--- src/rtl/uart_pkg.sv ---
// uart_pkg: shared definitions for the UART transmitter (and receiver) blocks.
//   - parity-mode encodings as carried in the UART control register
//   - frame state encoding
//   - legal DATA_W / RD_LAT bounds
//   - par_enabled(): true when the parity field selects a parity bit
package uart_pkg;

    localparam int unsigned DATA_W_MIN = 5;
    localparam int unsigned DATA_W_MAX = 8;
    localparam int unsigned RD_LAT_MIN = 1;
    localparam int unsigned RD_LAT_MAX = 4;

    typedef enum logic [1:0] {
        PAR_NONE = 2'b00,
        PAR_ODD  = 2'b01,
        PAR_EVEN = 2'b10,
        PAR_RSVD = 2'b11   // behaves as PAR_NONE
    } par_mode_e;

    typedef enum logic [2:0] {
        ST_IDLE   = 3'd0,
        ST_FETCH  = 3'd1,
        ST_START  = 3'd2,
        ST_DATA   = 3'd3,
        ST_PARITY = 3'd4,
        ST_STOP   = 3'd5
    } tx_state_e;

    function automatic logic par_enabled(input logic [1:0] mode);
        return (mode == PAR_ODD) || (mode == PAR_EVEN);
    endfunction

endpackage

--- src/rtl/uart_tx_frame_if.sv ---
// uart_tx_frame_if: TX FIFO read port between the AHB UART FIFO and the
// transmitter.
//   data_i  : FIFO read data, valid RD_LAT cycles after re_o
//   empty_i : FIFO empty flag
//   re_o    : FIFO read enable (one-cycle pulse per frame)
// Modports: master = transmitter side, slave = FIFO side.
interface uart_tx_frame_if #(
    parameter int unsigned DATA_W = 8
);
    logic [DATA_W-1:0] data_i;
    logic              empty_i;
    logic              re_o;

    modport master (input data_i, input empty_i, output re_o);
    modport slave  (output data_i, output empty_i, input re_o);
endinterface

--- src/rtl/uart_baud_cnt.sv ---
// uart_baud_cnt: bit-period down-counter shared by the UART TX and RX paths.
//   clk, rst_n : clock, asynchronous active-low reset
//   load       : restart the bit period from div
//   div        : clocks per bit minus 1
//   bit_end    : high in the last clock of each bit period
// The counter reloads from div on every bit boundary, so each bit lasts
// exactly div+1 clocks (div=0 gives bit_end every clock).
module uart_baud_cnt #(
    parameter int unsigned DIV_W = 16
) (
    input  logic             clk,
    input  logic             rst_n,
    input  logic             load,
    input  logic [DIV_W-1:0] div,
    output logic             bit_end
);

    logic [DIV_W-1:0] cnt_q, cnt_d;

    always_comb begin
        bit_end = (cnt_q == '0);
        cnt_d   = cnt_q - DIV_W'(1);
        if (load || bit_end) begin
            cnt_d = div;
        end
    end

    always_ff @(posedge clk or negedge rst_n) begin
        if (!rst_n) begin
            cnt_q <= '0;
        end else begin
            cnt_q <= cnt_d;
        end
    end

endmodule

--- src/rtl/uart_tx_frame.sv ---
// uart_tx_frame: parametrised UART transmitter. Pops one word per frame from
// the TX FIFO and serialises it LSB first as start / data / [parity] / stop(s).
//   clk, rst_n  : clock, asynchronous active-low reset
//   fifo        : FIFO read port (data_i, empty_i, re_o), master side
//   baud_div_i  : clocks per bit minus 1 (latched per frame)
//   parity_i    : 00 none, 01 odd, 10 even, 11 none (latched per frame)
//   stop2_i     : 0 one stop bit, 1 two stop bits (latched per frame)
//   break_i     : only with UART_TX_BREAK_EN; holds the line low between frames
//   tx          : serial line, registered, idle high
//   busy_o      : from the re_o cycle to the end of the last stop bit
//   done_o      : pulse in the final clock of the last stop bit
// Optional feature macro: UART_TX_BREAK_EN (adds break_i).
module uart_tx_frame
    import uart_pkg::*;
#(
    parameter int unsigned DATA_W = 8,
    parameter int unsigned DIV_W  = 16,
    parameter int unsigned RD_LAT = 2
) (
    input  logic                   clk,
    input  logic                   rst_n,
    uart_tx_frame_if.master        fifo,
    input  logic [DIV_W-1:0]       baud_div_i,
    input  logic [1:0]             parity_i,
    input  logic                   stop2_i,
`ifdef UART_TX_BREAK_EN
    input  logic                   break_i,
`endif
    output logic                   tx,
    output logic                   busy_o,
    output logic                   done_o
);

    if (DATA_W < DATA_W_MIN || DATA_W > DATA_W_MAX ||
        RD_LAT < RD_LAT_MIN || RD_LAT > RD_LAT_MAX) begin : g_param_err
        $error("uart_tx_frame: DATA_W or RD_LAT outside legal range");
    end

    tx_state_e         state_q, state_d;
    logic [DATA_W-1:0] shift_q, shift_d;
    logic [DIV_W-1:0]  div_q, div_d;
    logic [1:0]        mode_q, mode_d;
    logic              stop2_q, stop2_d;
    logic              par_q, par_d;
    logic [2:0]        bit_cnt_q, bit_cnt_d;     // data bit index, then stop bit index
    logic [2:0]        fetch_cnt_q, fetch_cnt_d; // 1..RD_LAT while waiting on FIFO data
    logic              tx_q, tx_d;

    logic              brk;
    logic              re;
    logic              load;
    logic              bit_end;
    logic [DIV_W-1:0]  baud_div;

`ifdef UART_TX_BREAK_EN
    assign brk = break_i;
`else
    assign brk = 1'b0;
`endif

    // break and empty_i only matter in IDLE, so a mid-frame break waits for done_o
    assign re        = (state_q == ST_IDLE) && !fifo.empty_i && !brk;
    assign fifo.re_o = re;

    // The first bit period must use the divider being latched in the same cycle.
    assign baud_div = load ? baud_div_i : div_q;

    uart_baud_cnt #(.DIV_W(DIV_W)) u_baud (
        .clk     (clk),
        .rst_n   (rst_n),
        .load    (load),
        .div     (baud_div),
        .bit_end (bit_end)
    );

    always_ff @(posedge clk or negedge rst_n) begin
        if (!rst_n) begin
            state_q     <= ST_IDLE;
            shift_q     <= '0;
            div_q       <= '0;
            mode_q      <= '0;
            stop2_q     <= 1'b0;
            par_q       <= 1'b0;
            bit_cnt_q   <= '0;
            fetch_cnt_q <= '0;
            tx_q        <= 1'b1;
        end else begin
            state_q     <= state_d;
            shift_q     <= shift_d;
            div_q       <= div_d;
            mode_q      <= mode_d;
            stop2_q     <= stop2_d;
            par_q       <= par_d;
            bit_cnt_q   <= bit_cnt_d;
            fetch_cnt_q <= fetch_cnt_d;
            tx_q        <= tx_d;
        end
    end

    always_comb begin
        state_d     = state_q;
        shift_d     = shift_q;
        div_d       = div_q;
        mode_d      = mode_q;
        stop2_d     = stop2_q;
        par_d       = par_q;
        bit_cnt_d   = bit_cnt_q;
        fetch_cnt_d = fetch_cnt_q;
        load        = 1'b0;
        unique case (state_q)
            ST_IDLE: begin
                if (re) begin
                    state_d     = ST_FETCH;
                    fetch_cnt_d = 3'd1;
                end
            end
            ST_FETCH: begin
                if (fetch_cnt_q == 3'(RD_LAT)) begin
                    shift_d = fifo.data_i;
                    div_d   = baud_div_i;
                    mode_d  = parity_i;
                    stop2_d = stop2_i;
                    par_d   = (parity_i == PAR_ODD);
                    load    = 1'b1;
                    state_d = ST_START;
                end else begin
                    fetch_cnt_d = fetch_cnt_q + 3'd1;
                end
            end
            ST_START: begin
                if (bit_end) begin
                    state_d   = ST_DATA;
                    bit_cnt_d = '0;
                end
            end
            ST_DATA: begin
                if (bit_end) begin
                    par_d   = par_q ^ shift_q[0];
                    shift_d = shift_q >> 1;
                    if (bit_cnt_q == 3'(DATA_W - 1)) begin
                        bit_cnt_d = '0;
                        state_d   = par_enabled(mode_q) ? ST_PARITY : ST_STOP;
                    end else begin
                        bit_cnt_d = bit_cnt_q + 3'd1;
                    end
                end
            end
            ST_PARITY: begin
                if (bit_end) begin
                    state_d = ST_STOP;
                end
            end
            ST_STOP: begin
                if (bit_end) begin
                    if (bit_cnt_q[0] == stop2_q) begin
                        state_d = ST_IDLE;
                    end else begin
                        bit_cnt_d = 3'd1;
                    end
                end
            end
            default: state_d = ST_IDLE;
        endcase
    end

    // tx is registered, so its next value follows the next state: the line
    // changes in the same clock the state does.
    always_comb begin
        busy_o = (state_q != ST_IDLE) || re || brk;
        done_o = (state_q == ST_STOP) && bit_end && (bit_cnt_q[0] == stop2_q);
        tx_d   = 1'b1;
        unique case (state_d)
            ST_IDLE:   tx_d = !brk;
            ST_FETCH:  tx_d = 1'b1;
            ST_START:  tx_d = 1'b0;
            ST_DATA:   tx_d = shift_d[0];
            ST_PARITY: tx_d = par_d;
            ST_STOP:   tx_d = 1'b1;
            default:   tx_d = 1'b1;
        endcase
    end

    assign tx = tx_q;

endmodule

--- src/flat_wrapper.sv ---
// flat-port wrapper written by rule: the top's interface ports become plain ports
module uart_tx_frame_flat import uart_pkg::*;
#(
    parameter int unsigned DATA_W = 8,
    parameter int unsigned DIV_W  = 16,
    parameter int unsigned RD_LAT = 2
)
  (clk, rst_n, baud_div_i, parity_i, stop2_i, tx, busy_o, done_o, fifo_data_i, fifo_empty_i, fifo_re_o);
  uart_tx_frame_if #(.DATA_W(DATA_W)) fifo_i ();
  input  logic clk;
  input  logic rst_n;
  input  logic [DIV_W-1:0] baud_div_i;
  input  logic [1:0] parity_i;
  input  logic stop2_i;
  output logic tx;
  output logic busy_o;
  output logic done_o;
  input wire logic [$bits(fifo_i.data_i)-1:0] fifo_data_i;
  input wire logic [$bits(fifo_i.empty_i)-1:0] fifo_empty_i;
  output wire logic [$bits(fifo_i.re_o)-1:0] fifo_re_o;
  assign fifo_i.data_i = fifo_data_i;
  assign fifo_i.empty_i = fifo_empty_i;
  assign fifo_re_o = fifo_i.re_o;
  uart_tx_frame #(.DATA_W(DATA_W), .DIV_W(DIV_W), .RD_LAT(RD_LAT)) u_core (.clk(clk), .rst_n(rst_n), .fifo(fifo_i), .baud_div_i(baud_div_i), .parity_i(parity_i), .stop2_i(stop2_i), .tx(tx), .busy_o(busy_o), .done_o(done_o));
endmodule
--- config.mk ---
export PLATFORM = asap7
export DESIGN_NAME = uart_tx_frame_flat
export DESIGN_NICKNAME = d
export VERILOG_FILES = /design/src/rtl/uart_pkg.sv /design/src/rtl/uart_tx_frame_if.sv /design/src/rtl/uart_baud_cnt.sv /design/src/rtl/uart_tx_frame.sv /design/src/flat_wrapper.sv
export SDC_FILE = /design/constraint.sdc
export NUM_CORES = 1
export LEC_CHECK = 0
export BUFFER_PORTS_ARGS = -buffer_cell BUFx2_ASAP7_75t_R
export CAP_MARGIN = 20
export CORE_MARGIN = 3
export CORE_UTILIZATION = 45
export CORNER = BC
export CTS_BUF_LIST = BUFx16f_ASAP7_75t_R
export DETAILED_ROUTE_END_ITERATION = 12
export PLACE_DENSITY = 0.65
export SETUP_SLACK_MARGIN = 2.0
export SLEW_MARGIN = 10
export SYNTH_ARGS = -nofsm -noshare
export SYNTH_HDL_FRONTEND = slang
export SYNTH_SLANG_ARGS = --single-unit
--- constraint.sdc ---
# times in ps, capacitances in fF
create_clock -name clk -period 250 [get_ports clk]
set_input_delay 25 -clock clk [delete_from_list [all_inputs] [get_ports clk]]
set_output_delay 25 -clock clk [all_outputs]
set_load 5 [all_outputs]
==> metrics.txt, run 1 <==
MaxCap Viol Count=0; Sink Count=54; full die area=246 µm²; Sw Share=26.6%; Comb power frac=23.7%; Worst R2R End=u_core.tx; Crit path max-delay family=simple AND/OR/NAND/NOR gates; Reg-to-Reg Start=u_core.u_baud.cnt_q[3]; H-tree levels=2; Worst-Skew Late Latency=34 ps; minimum clock period=223 ps; Remaining DRCs=0; Clock transition at path regs=11 ps; most frequent cell after synthesis=DFFASRHQNx1; slew margin rel.=74.6%; Place WS=26.5 ps; ant diodes=0; number of global-route vias before repair=2,525; run status=finished, final reports clean; Slew @ Worst Pin=81.1 ps; Post-synth top cells=DFFASRHQNx1, AO21x1, AND2x2, NOR2x1, INVx1; Post-synth ARST share=100%; RSZ-0062 raised after global routing=no; sequential-to-total area share from yosys stat=48.6%; setup TNS=0 ps; Post-CTS Resized=0; Syn-to-layout area delta=19.5%; final worst slack=26.6 ps; M2 WL=314 µm; Yosys reg bits=54; Most common cell on crit path=AO21x2; Die Y=15.7 µm; CTS tree=built; share of cells above drive strength 1=33.4%; Max Clk Rate=4.48 GHz; Netlist cell types=38; Slowest-stage cell, CP=DFFASRHQNx1; area share of the largest cell type after synthesis=48.6%; skew final=3.21 ps; Syn Area/Cell=0.154 µm²; GRT Overall Usage=3.98%; GP Congestion=0.562; power per cell area=17,500 mW/mm²; CP required=278 ps; P_leak=26.8 nW; peak supply drop=5.40 mV; PortBufs=33; top_reg_cell synth=DFFASRHQNx1; Placed Instances=424; cell-internal power=0.000648 W; DRT antenna net count=0; CTS Buffer Depth=2; number of CTS-inserted buffers=5; WL M4=87 µm; crit end category=flop; reg2reg path depth=7; R2R Setup Slk=27 ps; Slew Limit Fails=0; synth top area cells=DFFASRHQNx1, AO21x1, AND2x2; Rows=34; gr ovfl total=0; cell chain of the critical path=AND5x2, AND4x2, BUFx6f, AO21x2, NOR2x1, OR4x1, AO21x2; Ports=34; startpoint type of the worst setup path=flop; Clock power frac=34.7%; sequential power share=41.6%; Cell Count, Final, Fillers Out=433; CP arrival=251 ps; number of setup violations in the final report=0; CP max stage delay=51 ps; net load switching power=0.000234 W; Final Hold Viols=0; first-pass GRT wire length=1280 µm; largest net degree at the start of global routing=35; M3 wire len=368 µm; sum of buffers and inverters on the critical path=1; DIE WIDTH=15.7 µm; Period Utilization, post-route=89.4%; post-DR vias/cell=6.41; Synth area leader=DFFASRHQNx1; WS Path Type=reg2reg; Critical Path Fanout Max=13; DR pass1 iterations=4; initial DRC count=87; fin nets=394; Synth Instances=274; type of the worst min-delay path=in2async; HPWL Detailed=613 µm; vias post-DR=2,774; core area=88.2 µm²; WL/cell=1.85 µm; Root Buffer=BUFx16f; Netlist Area Pre-Place=42.1 µm²; Initial Util=47.7%; Synth warnings=1; final wirelength=802 µm
[metrics by stage]
stage | hold slack (ps) | util [%] | cell area (µm²) | power (W)
global placement | 36.6 | 54.9 | 48.4 | 0.000579
detailed placement | 36.8 | 54.9 | 48.4 | 0.000581
CTS | 2.49 | 57.0 | 50.3 | 0.000888
finish | 1.37 | 57.0 | 50.3 | 0.000882
floorplan | -0.792 | - | 44.4 | 0.000549
global route | 3.26 | 57.0 | 50.3 | 0.000907
[kinds of logic (layout without fill, tap and decap cells)]
family / count (synthesis) / after routing / share of synthesized area, %
other: 1 / 54 / 0.104
DFF: 54 / 54 / 48.6
buffers and inverters: 31 / 69 / 4.71
xor gates and xnor gates: 18 / 18 / 6.89
and+or+nand+nor: 99 / 99 / 23.2
AOI/OAI and AO/OA: 71 / 71 / 16.5
[layout by cell type (no fill, tap or decap), types with 2 or more instances in the layout]
master / count
OAI21x1: 4
DFFASRHQNx1: 54
AND5x2: 2
AND3x2: 3
AND5x1: 2
OR4x1: 2
TIEHIx1: 54
BUFx16f: 5
AO32x1: 5
AO21x1: 42
AND2x2: 23
XNOR2x2: 12
AND4x2: 2
OR2x2: 3
INVx1: 20
BUFx2: 33
NAND2x1: 11
OA21x2: 11
XOR2x2: 5
NOR2x1: 22
INVx2: 2
BUFx3: 6
AND3x1: 12
AO21x2: 3
AOI21x1: 2
BUFx6f: 2
OR3x1: 6
NAND2x2: 2
AND4x1: 4
[flip-flops by register name, indices dropped and copies added (netlist names)]
register	flops
u_core.u_baud.cnt_q	16
u_core.div_q	16
u_core.par_q	1
u_core.state_q	3
u_core.fetch_cnt_q	3
u_core.shift_q	8
u_core.bit_cnt_q	3
u_core.stop2_q	1
u_core.tx	1
u_core.mode_q	2
[power by group through the flow]
stage,Sequential (W),Clock (W),Combinational (W)
final,0.000367,0.000306,0.000209
after global routing,0.000370,0.000319,0.000218
after CTS,0.000368,0.000311,0.000209
after detailed placement,0.000372,0,0.000208
after global placement,0.000371,0,0.000207
after floorplan,0.000366,0,0.000183
[routing by layer]
| metal | up-vias | GRT usage, % | share of wire (%) |
|---|---|---|---|
| M3 | 132 | 7.13 | 46 |
| M2 | 1560 | 9.07 | 39 |
| M4 | 28 | 1.76 | 11 |
| M6 | 0 | 0 | 0 |
| M1 | 1054 | - | - |
| M5 | 0 | 1.55 | 3.9 |
| M7 | - | 0 | 0 |
[cell type report]
| type | instances | area [µm²] |
|---|---|---|
| clock buffer | 5 | 1.60 |
| clock inverter | 3 | 0.160 |
| fill | 504 | 37.9 |
| inverter | 20 | 0.904 |
| multi-input combinational | 188 | 19.6 |
| sequential | 54 | 20.5 |
| tap | 68 | 1.98 |
| tie | 54 | 2.36 |
| timing repair buffer | 41 | 3.22 |
[worst reg2reg max path: stages (launching register included)]
cell         delay (ps)
DFFASRHQNx1          51
AND5x2               40
AND4x2               32
BUFx6f               18
AO21x2               24
NOR2x1               10
OR4x1                27
AO21x2               17
[what timing repair did]
| item | in CTS | in global routing |
|---|---|---|
| endpoints found under the setup margin | 1 | 0 |
| setup buffers | 1 | 0 |
| hold buffers | 0 | 0 |
[how the worst max path moves through the flow]
stage	startpoint	endpoint	slack, ps	depth (start not counted)
after floorplan	u_core.u_baud.cnt_q[1]	u_core.u_baud.cnt_q[10]	48	6
after global placement	u_core.u_baud.cnt_q[0]	u_core.tx	31	6
after global routing	u_core.u_baud.cnt_q[0]	u_core.tx	20	7
after CTS	u_core.u_baud.cnt_q[3]	done_o	27	4
after detailed placement	u_core.u_baud.cnt_q[0]	u_core.tx	27	6
final	u_core.u_baud.cnt_q[3]	u_core.tx	27	7
(Power assumes the default switching activity.)
==> run 2: changes to the inputs <==
- CORE_UTILIZATION: 45 -> 59
- PLACE_DENSITY: 0.65 -> 0.81
==> run 2 against run 1 <==
Net effect:
- power grew 0.26%
- register-to-register slack hardly changed
- clock skew is 0.36 ps higher
- global-route usage up 0.60 points
==> metrics.txt, run 2 (synthesized netlist as in run 1, its figures left out) <==
peak supply drop=7.46 mV (+38%); WL M4=91 µm (+4.6%); startpoint type of the worst setup path=flop; Clock transition at path regs=14 ps (+3 ps); Worst-Skew Late Latency=34 ps (about the same); final hold slack=4.86 ps (+3.49 ps); GRT Overall Usage=4.58% (+0.60 points); WS Path Type=reg2out; slew margin rel.=64.1% (-11 points); sequential power share=41.5% (about the same); CP arrival=215 ps (-37 ps); hold path start=baud_div_i[3]; vias post-DR=2,792 (+0.65%); Placement Cell Area=48.0 µm² (-0.84%); Initial Util=61.7% (+14 points); DIE WIDTH=14.4 µm (-7.8%); final wirelength=789 µm (-1.6%); fillers=358 (-29%); hold path cells=2; M2 WL=272 µm (-13%); number of global-route vias before repair=2,608 (+3.3%); largest net degree at the start of global routing=35 (unchanged); first-pass GRT wire length=1280 µm (unchanged); core area=68.2 µm² (-23%); Period Utilization, post-route=95.9% (+6.5 points); Final Hold Viols=0 (unchanged); Ports=34 (unchanged); final worst slack=10.4 ps (-16.2 ps); RSZ-0062 raised after global routing=no; share of cells above drive strength 1=34.1% (+0.64 points); number of CTS-inserted buffers=5 (unchanged); Die Y=14.4 µm (-7.8%); Reg-to-Reg Start=u_core.u_baud.cnt_q[1]; power per cell area=17,600 mW/mm² (+0.40%); Slew @ Worst Pin=115 ps (+33.7 ps); post-DR vias/cell=6.54 (+2.1%); skew final=3.57 ps (+0.359 ps); DR pass1 iterations=4 (unchanged); MaxCap Viol Count=0 (unchanged); Remaining DRCs=0 (unchanged); full die area=209 µm² (-15%); fin util=73.7% (+17 points); run status=finished, final reports clean; GP Congestion=0.565 (+0.43%); CTS tree=built; CTS Buffer Depth=2 (unchanged); M3 wire len=386 µm (+4.9%); postcts setup bufs=0 (-1); Rows=30 (-12%); ant diodes=0 (unchanged); crit end category=primary output; Largest regs=u_core.div_q: 16 flops, u_core.u_baud.cnt_q: 16 flops, u_core.shift_q: 8 flops; H-tree levels=2 (unchanged); Worst R2R End=u_core.u_baud.cnt_q[10]; Place WS=27.9 ps (+1.35 ps); Critical Path Fanout Max=12 (-1); gr ovfl total=0 (unchanged); WL/cell=1.85 µm (-0.24%); Syn-to-layout area delta=19.3%; hold buffers post-CTS=0 (unchanged); number of setup violations in the final report=0 (unchanged); P_leak=26.8 nW (about the same); cell-internal power=0.000649 W (+0.21%); Hold Crit Endpoint=u_core.div_q[3]; CP required=225 ps (-53 ps); Slew Limit Fails=0 (unchanged); Sw Share=26.6% (+0.032 points); Root Buffer=BUFx16f; net load switching power=0.000235 W (+0.37%); reg2reg path depth=6 (-1); setup TNS=0 ps (unchanged); type of the worst min-delay path=in2reg; minimum clock period=240 ps (+16.2 ps); most frequent cells in the layout=DFFASRHQNx1, TIEHIx1, AO21x1; post-route cell area=50.3 µm² (-0.14%); Clock power frac=35.0% (+0.3 points); Max Clk Rate=4.17 GHz (-6.8%); R2R Setup Slk=26 ps (about the same); DRT antenna net count=0 (unchanged); Sink Count=54 (unchanged); Post-CTS Resized=0 (unchanged); HPWL Detailed=594 µm (-3.1%); fin nets=396 (+0.51%); PortBufs=33 (unchanged); initial DRC count=58 (-33%); Comb power frac=23.5% (-0.2 points)
run 2: critical path: stages, from the launching register on:
cell	delay [ps]
DFFASRHQNx1	51
AND5x2	40
AND4x2	44
AND3x1	24
BUFx2	20
run 2: power by group through the flow:
stage / Combinational [W] / Clock, W / Sequential [W]
after global routing: 0.000217 / 0.000321 / 0.000370
after detailed placement: 0.000207 / 0 / 0.000373
final: 0.000208 / 0.000309 / 0.000367
after global placement: 0.000207 / 0 / 0.000371
after floorplan: 0.000183 / 0 / 0.000366
after CTS: 0.000208 / 0.000313 / 0.000368
run 2: layout make-up:
| cell class | count | area [µm²] | area share, % |
|---|---|---|---|
| Clock inverter | 3 | 0.204 | 0.406 |
| Timing Repair Buffer | 43 | 3.34 | 6.64 |
| Tap cell | 60 | 1.75 | 3.48 |
| Inverter | 20 | 0.904 | 1.80 |
| Sequential cell | 54 | 20.5 | 40.7 |
| Multi-Input combinational cell | 188 | 19.6 | 39.0 |
| Clock buffer | 5 | 1.60 | 3.19 |
| Tie cell | 54 | 2.36 | 4.70 |
run 2: how the worst max path moves through the flow:
stage	to	slack (ps)	cells past startpoint	startpoint
final	done_o	10	4	u_core.u_baud.cnt_q[1]
after global routing	done_o	3	4	u_core.u_baud.cnt_q[0]
after CTS	done_o	2	4	u_core.u_baud.cnt_q[0]
after detailed placement	u_core.tx	28	6	u_core.u_baud.cnt_q[1]
after global placement	u_core.tx	31	6	u_core.u_baud.cnt_q[0]
after floorplan	u_core.u_baud.cnt_q[10]	48	6	u_core.u_baud.cnt_q[1]
run 2: per-stage QoR:
stage | std cells | total power (W)
finish | 427 | 0.000885
global route | 427 | 0.000908
CTS | 422 | 0.000889
detailed placement | 414 | 0.000579
global placement | 414 | 0.000577
floorplan | 327 | 0.000549
run 2: routing by layer:
layer	vias up	GRT usage [%]	share of wire, %
M4	29	2.20	12
M7	-	0	0
M1	1058	-	-
M6	0	0	0
M2	1553	9.57	34
M3	152	9.00	49
M5	0	1.56	4.9
==> run 3: changes to the inputs <==
- ABC_CLOCK_PERIOD_IN_PS: unset -> 250
- REMOVE_ABC_BUFFERS: unset -> 1
==> run 3 against run 2 <==
Net effect:
- via count fell by 0.47%
- sequential power barely moved
- clock-buffer cell count did not move
- critical path depth did not move
- non-clock buffer count fell by 1
- flip-flop and latch count did not move
- clock skew barely moved
- global-route usage fell by 0.056 points
- die area did not move
- first-iteration DRC count rose by 60%
- clock power barely moved
- setup slack improved by 4.3 ps
- critical path type unchanged
==> metrics.txt, run 3 (synthesized netlist as in run 1, its figures left out) <==
Crit path max-delay family=simple AND/OR/NAND/NOR gates; core area=68.2 µm² (unchanged); final wirelength=781 µm (-1.0%); Die Y=14.4 µm (unchanged); fin nets=395 (-0.25%); Rows=30 (unchanged); ant diodes=0 (unchanged); RSZ-0062 raised after global routing=no; Max Clk Rate=4.25 GHz (+1.8%); Remaining DRCs=0 (unchanged); Clock transition at path regs=11 ps (-3 ps); WL/cell=1.83 µm (-0.78%); DIE WIDTH=14.4 µm (unchanged); P_leak=26.9 nW (+0.59%); share of cells above drive strength 1=33.9% (-0.18 points); Final Hold Viols=0 (unchanged); final worst slack=14.7 ps (+4.33 ps); type of the worst min-delay path=in2reg; Slew @ Worst Pin=127 ps (+12.3 ps); crit end category=primary output; DR pass1 iterations=4 (unchanged); full die area=209 µm² (unchanged); startpoint type of the worst setup path=flop; peak supply drop=7.84 mV (+5.2%); most frequent cells in the layout=DFFASRHQNx1, TIEHIx1, AO21x1; Slew Limit Fails=0 (unchanged); Initial Util=61.7% (unchanged); Ports=34 (unchanged); CP required=225 ps (about the same); Syn-to-layout area delta=19.2% (about the same); CTS Buffer Depth=2 (unchanged); HPWL Detailed=597 µm (+0.51%); Critical Path Stages=4 (unchanged); Root Buffer=BUFx16f; Largest regs=u_core.div_q: 16 flops, u_core.u_baud.cnt_q: 16 flops, u_core.shift_q: 8 flops; Critical Path Fanout Max=11 (-1); largest net degree at the start of global routing=40 (+14%); GP Congestion=0.535 (-5.3%); post-DR vias/cell=6.52 (-0.23%); Period Utilization, post-route=94.1% (-1.7 points); CP max stage delay=51 ps (about the same); power per cell area=17,700 mW/mm² (+0.53%); DRT antenna net count=0 (unchanged); WS Path Type=reg2out; Worst-Skew Late Latency=34 ps (about the same); Post-CTS Resized=0 (unchanged); fin util=73.6% (about the same); number of global-route vias before repair=2,594 (-0.54%); initial DRC count=93 (+60%); grt peak-use layer=M2; cell chain of the critical path=AND5x2, AND4x2, AND3x1, BUFx2; slew margin rel.=60.3% (-3.8 points); skew final=3.57 ps (-0.00367 ps); M4 Use GR=2.02% (-0.19 points); gr ovfl total=0 (unchanged); H-tree levels=2 (unchanged); Sink Count=54 (unchanged); number of CTS-inserted buffers=5 (unchanged); first-pass GRT wire length=1260 µm (-1.8%); M3 global-route usage=8.44% (-0.57 points); reg2reg path depth=7 (+1); Placement Cell Area=48.2 µm² (+0.30%); hold path cells=2 (unchanged); MaxCap Viol Count=0 (unchanged); post-route cell area=50.2 µm² (about the same); GRT Overall Usage=4.52% (-0.056 points); Final Power=0.000889 W (+0.47%); Placed Instances=415 (+0.24%); sum of buffers and inverters on the critical path=1 (unchanged); CTS tree=built; M2 Use GR=9.83% (+0.25 points); Place WS=27.1 ps (-0.759 ps); Slowest-stage cell, CP=DFFASRHQNx1; number of setup violations in the final report=0 (unchanged); PortBufs=33 (unchanged); run status=finished, final reports clean; vias post-DR=2,779 (-0.47%); Cell Count, Final, Fillers Out=426 (-0.23%); CP arrival=210 ps (-4 ps); minimum clock period=235 ps (-4.33 ps)
## run 3: timing repair
| action | in CTS | in global routing |
|---|---|---|
| hold buffers | 0 | 0 |
| setup endpoints to repair | 0 | 1 |
| setup buffers | 0 | 3 |
## run 3: per-stage QoR
| stage | TNS, ps | hold slack (ps) |
|---|---|---|
| after global placement | 0 | 39.0 |
| after CTS | 0 | 4.66 |
| after detailed placement | 0 | 39.8 |
| after global routing | 0 | 3.31 |
| final | 0 | 5.18 |
| after floorplan | -0.0294 | -0.792 |
## run 3: power by group
group	internal, W	switching [W]	total, W	leakage, nW
clock network	0.000188	0.000122	0.000310	1.76
logic	0.000142	0.0000692	0.000211	18.9
registers	0.000320	0.0000477	0.000368	6.29
## run 3: area by class of cell
cell class                      count  area (µm²)
Tap cell                           60        1.75
Clock buffer                        5        1.60
Sequential cell                    54        20.5
Inverter                           20       0.904
Timing Repair Buffer               42        3.31
Multi-Input combinational cell    188        19.6
Clock inverter                      3       0.204
Fill cell                         350        18.0
Tie cell                           54        2.36
## run 3: worst register-to-register path: stages (launching register included)
cell and delay [ps]:
DFFASRHQNx1 51, AND5x2 40, AND4x2 42, BUFx3 23, NAND2x2 10, NOR2x1 11
OR4x1 14, AO21x2 15
## run 3: worst paths after layout
path | start | end | slack [ps]
worst min register to register | u_core.shift_q[1] | u_core.shift_q[1] | 40
worst min-delay path | fifo_data_i[7] | u_core.shift_q[7] | 5
min in group asynchronous | rst_n | u_core.fetch_cnt_q[2] | 12
worst max-delay path | u_core.u_baud.cnt_q[1] | done_o | 15
worst max register to register | u_core.u_baud.cnt_q[1] | u_core.tx | 30
max in group asynchronous | rst_n | u_core.div_q[14] | 163
## run 3: per-layer routing
metal | wire length [µm] | part of all wire (%)
M2 | 280 | 36
M3 | 377 | 48
M4 | 80 | 10
M5 | 42 | 5.4
M6 | 0 | 0
M7 | 0 | 0
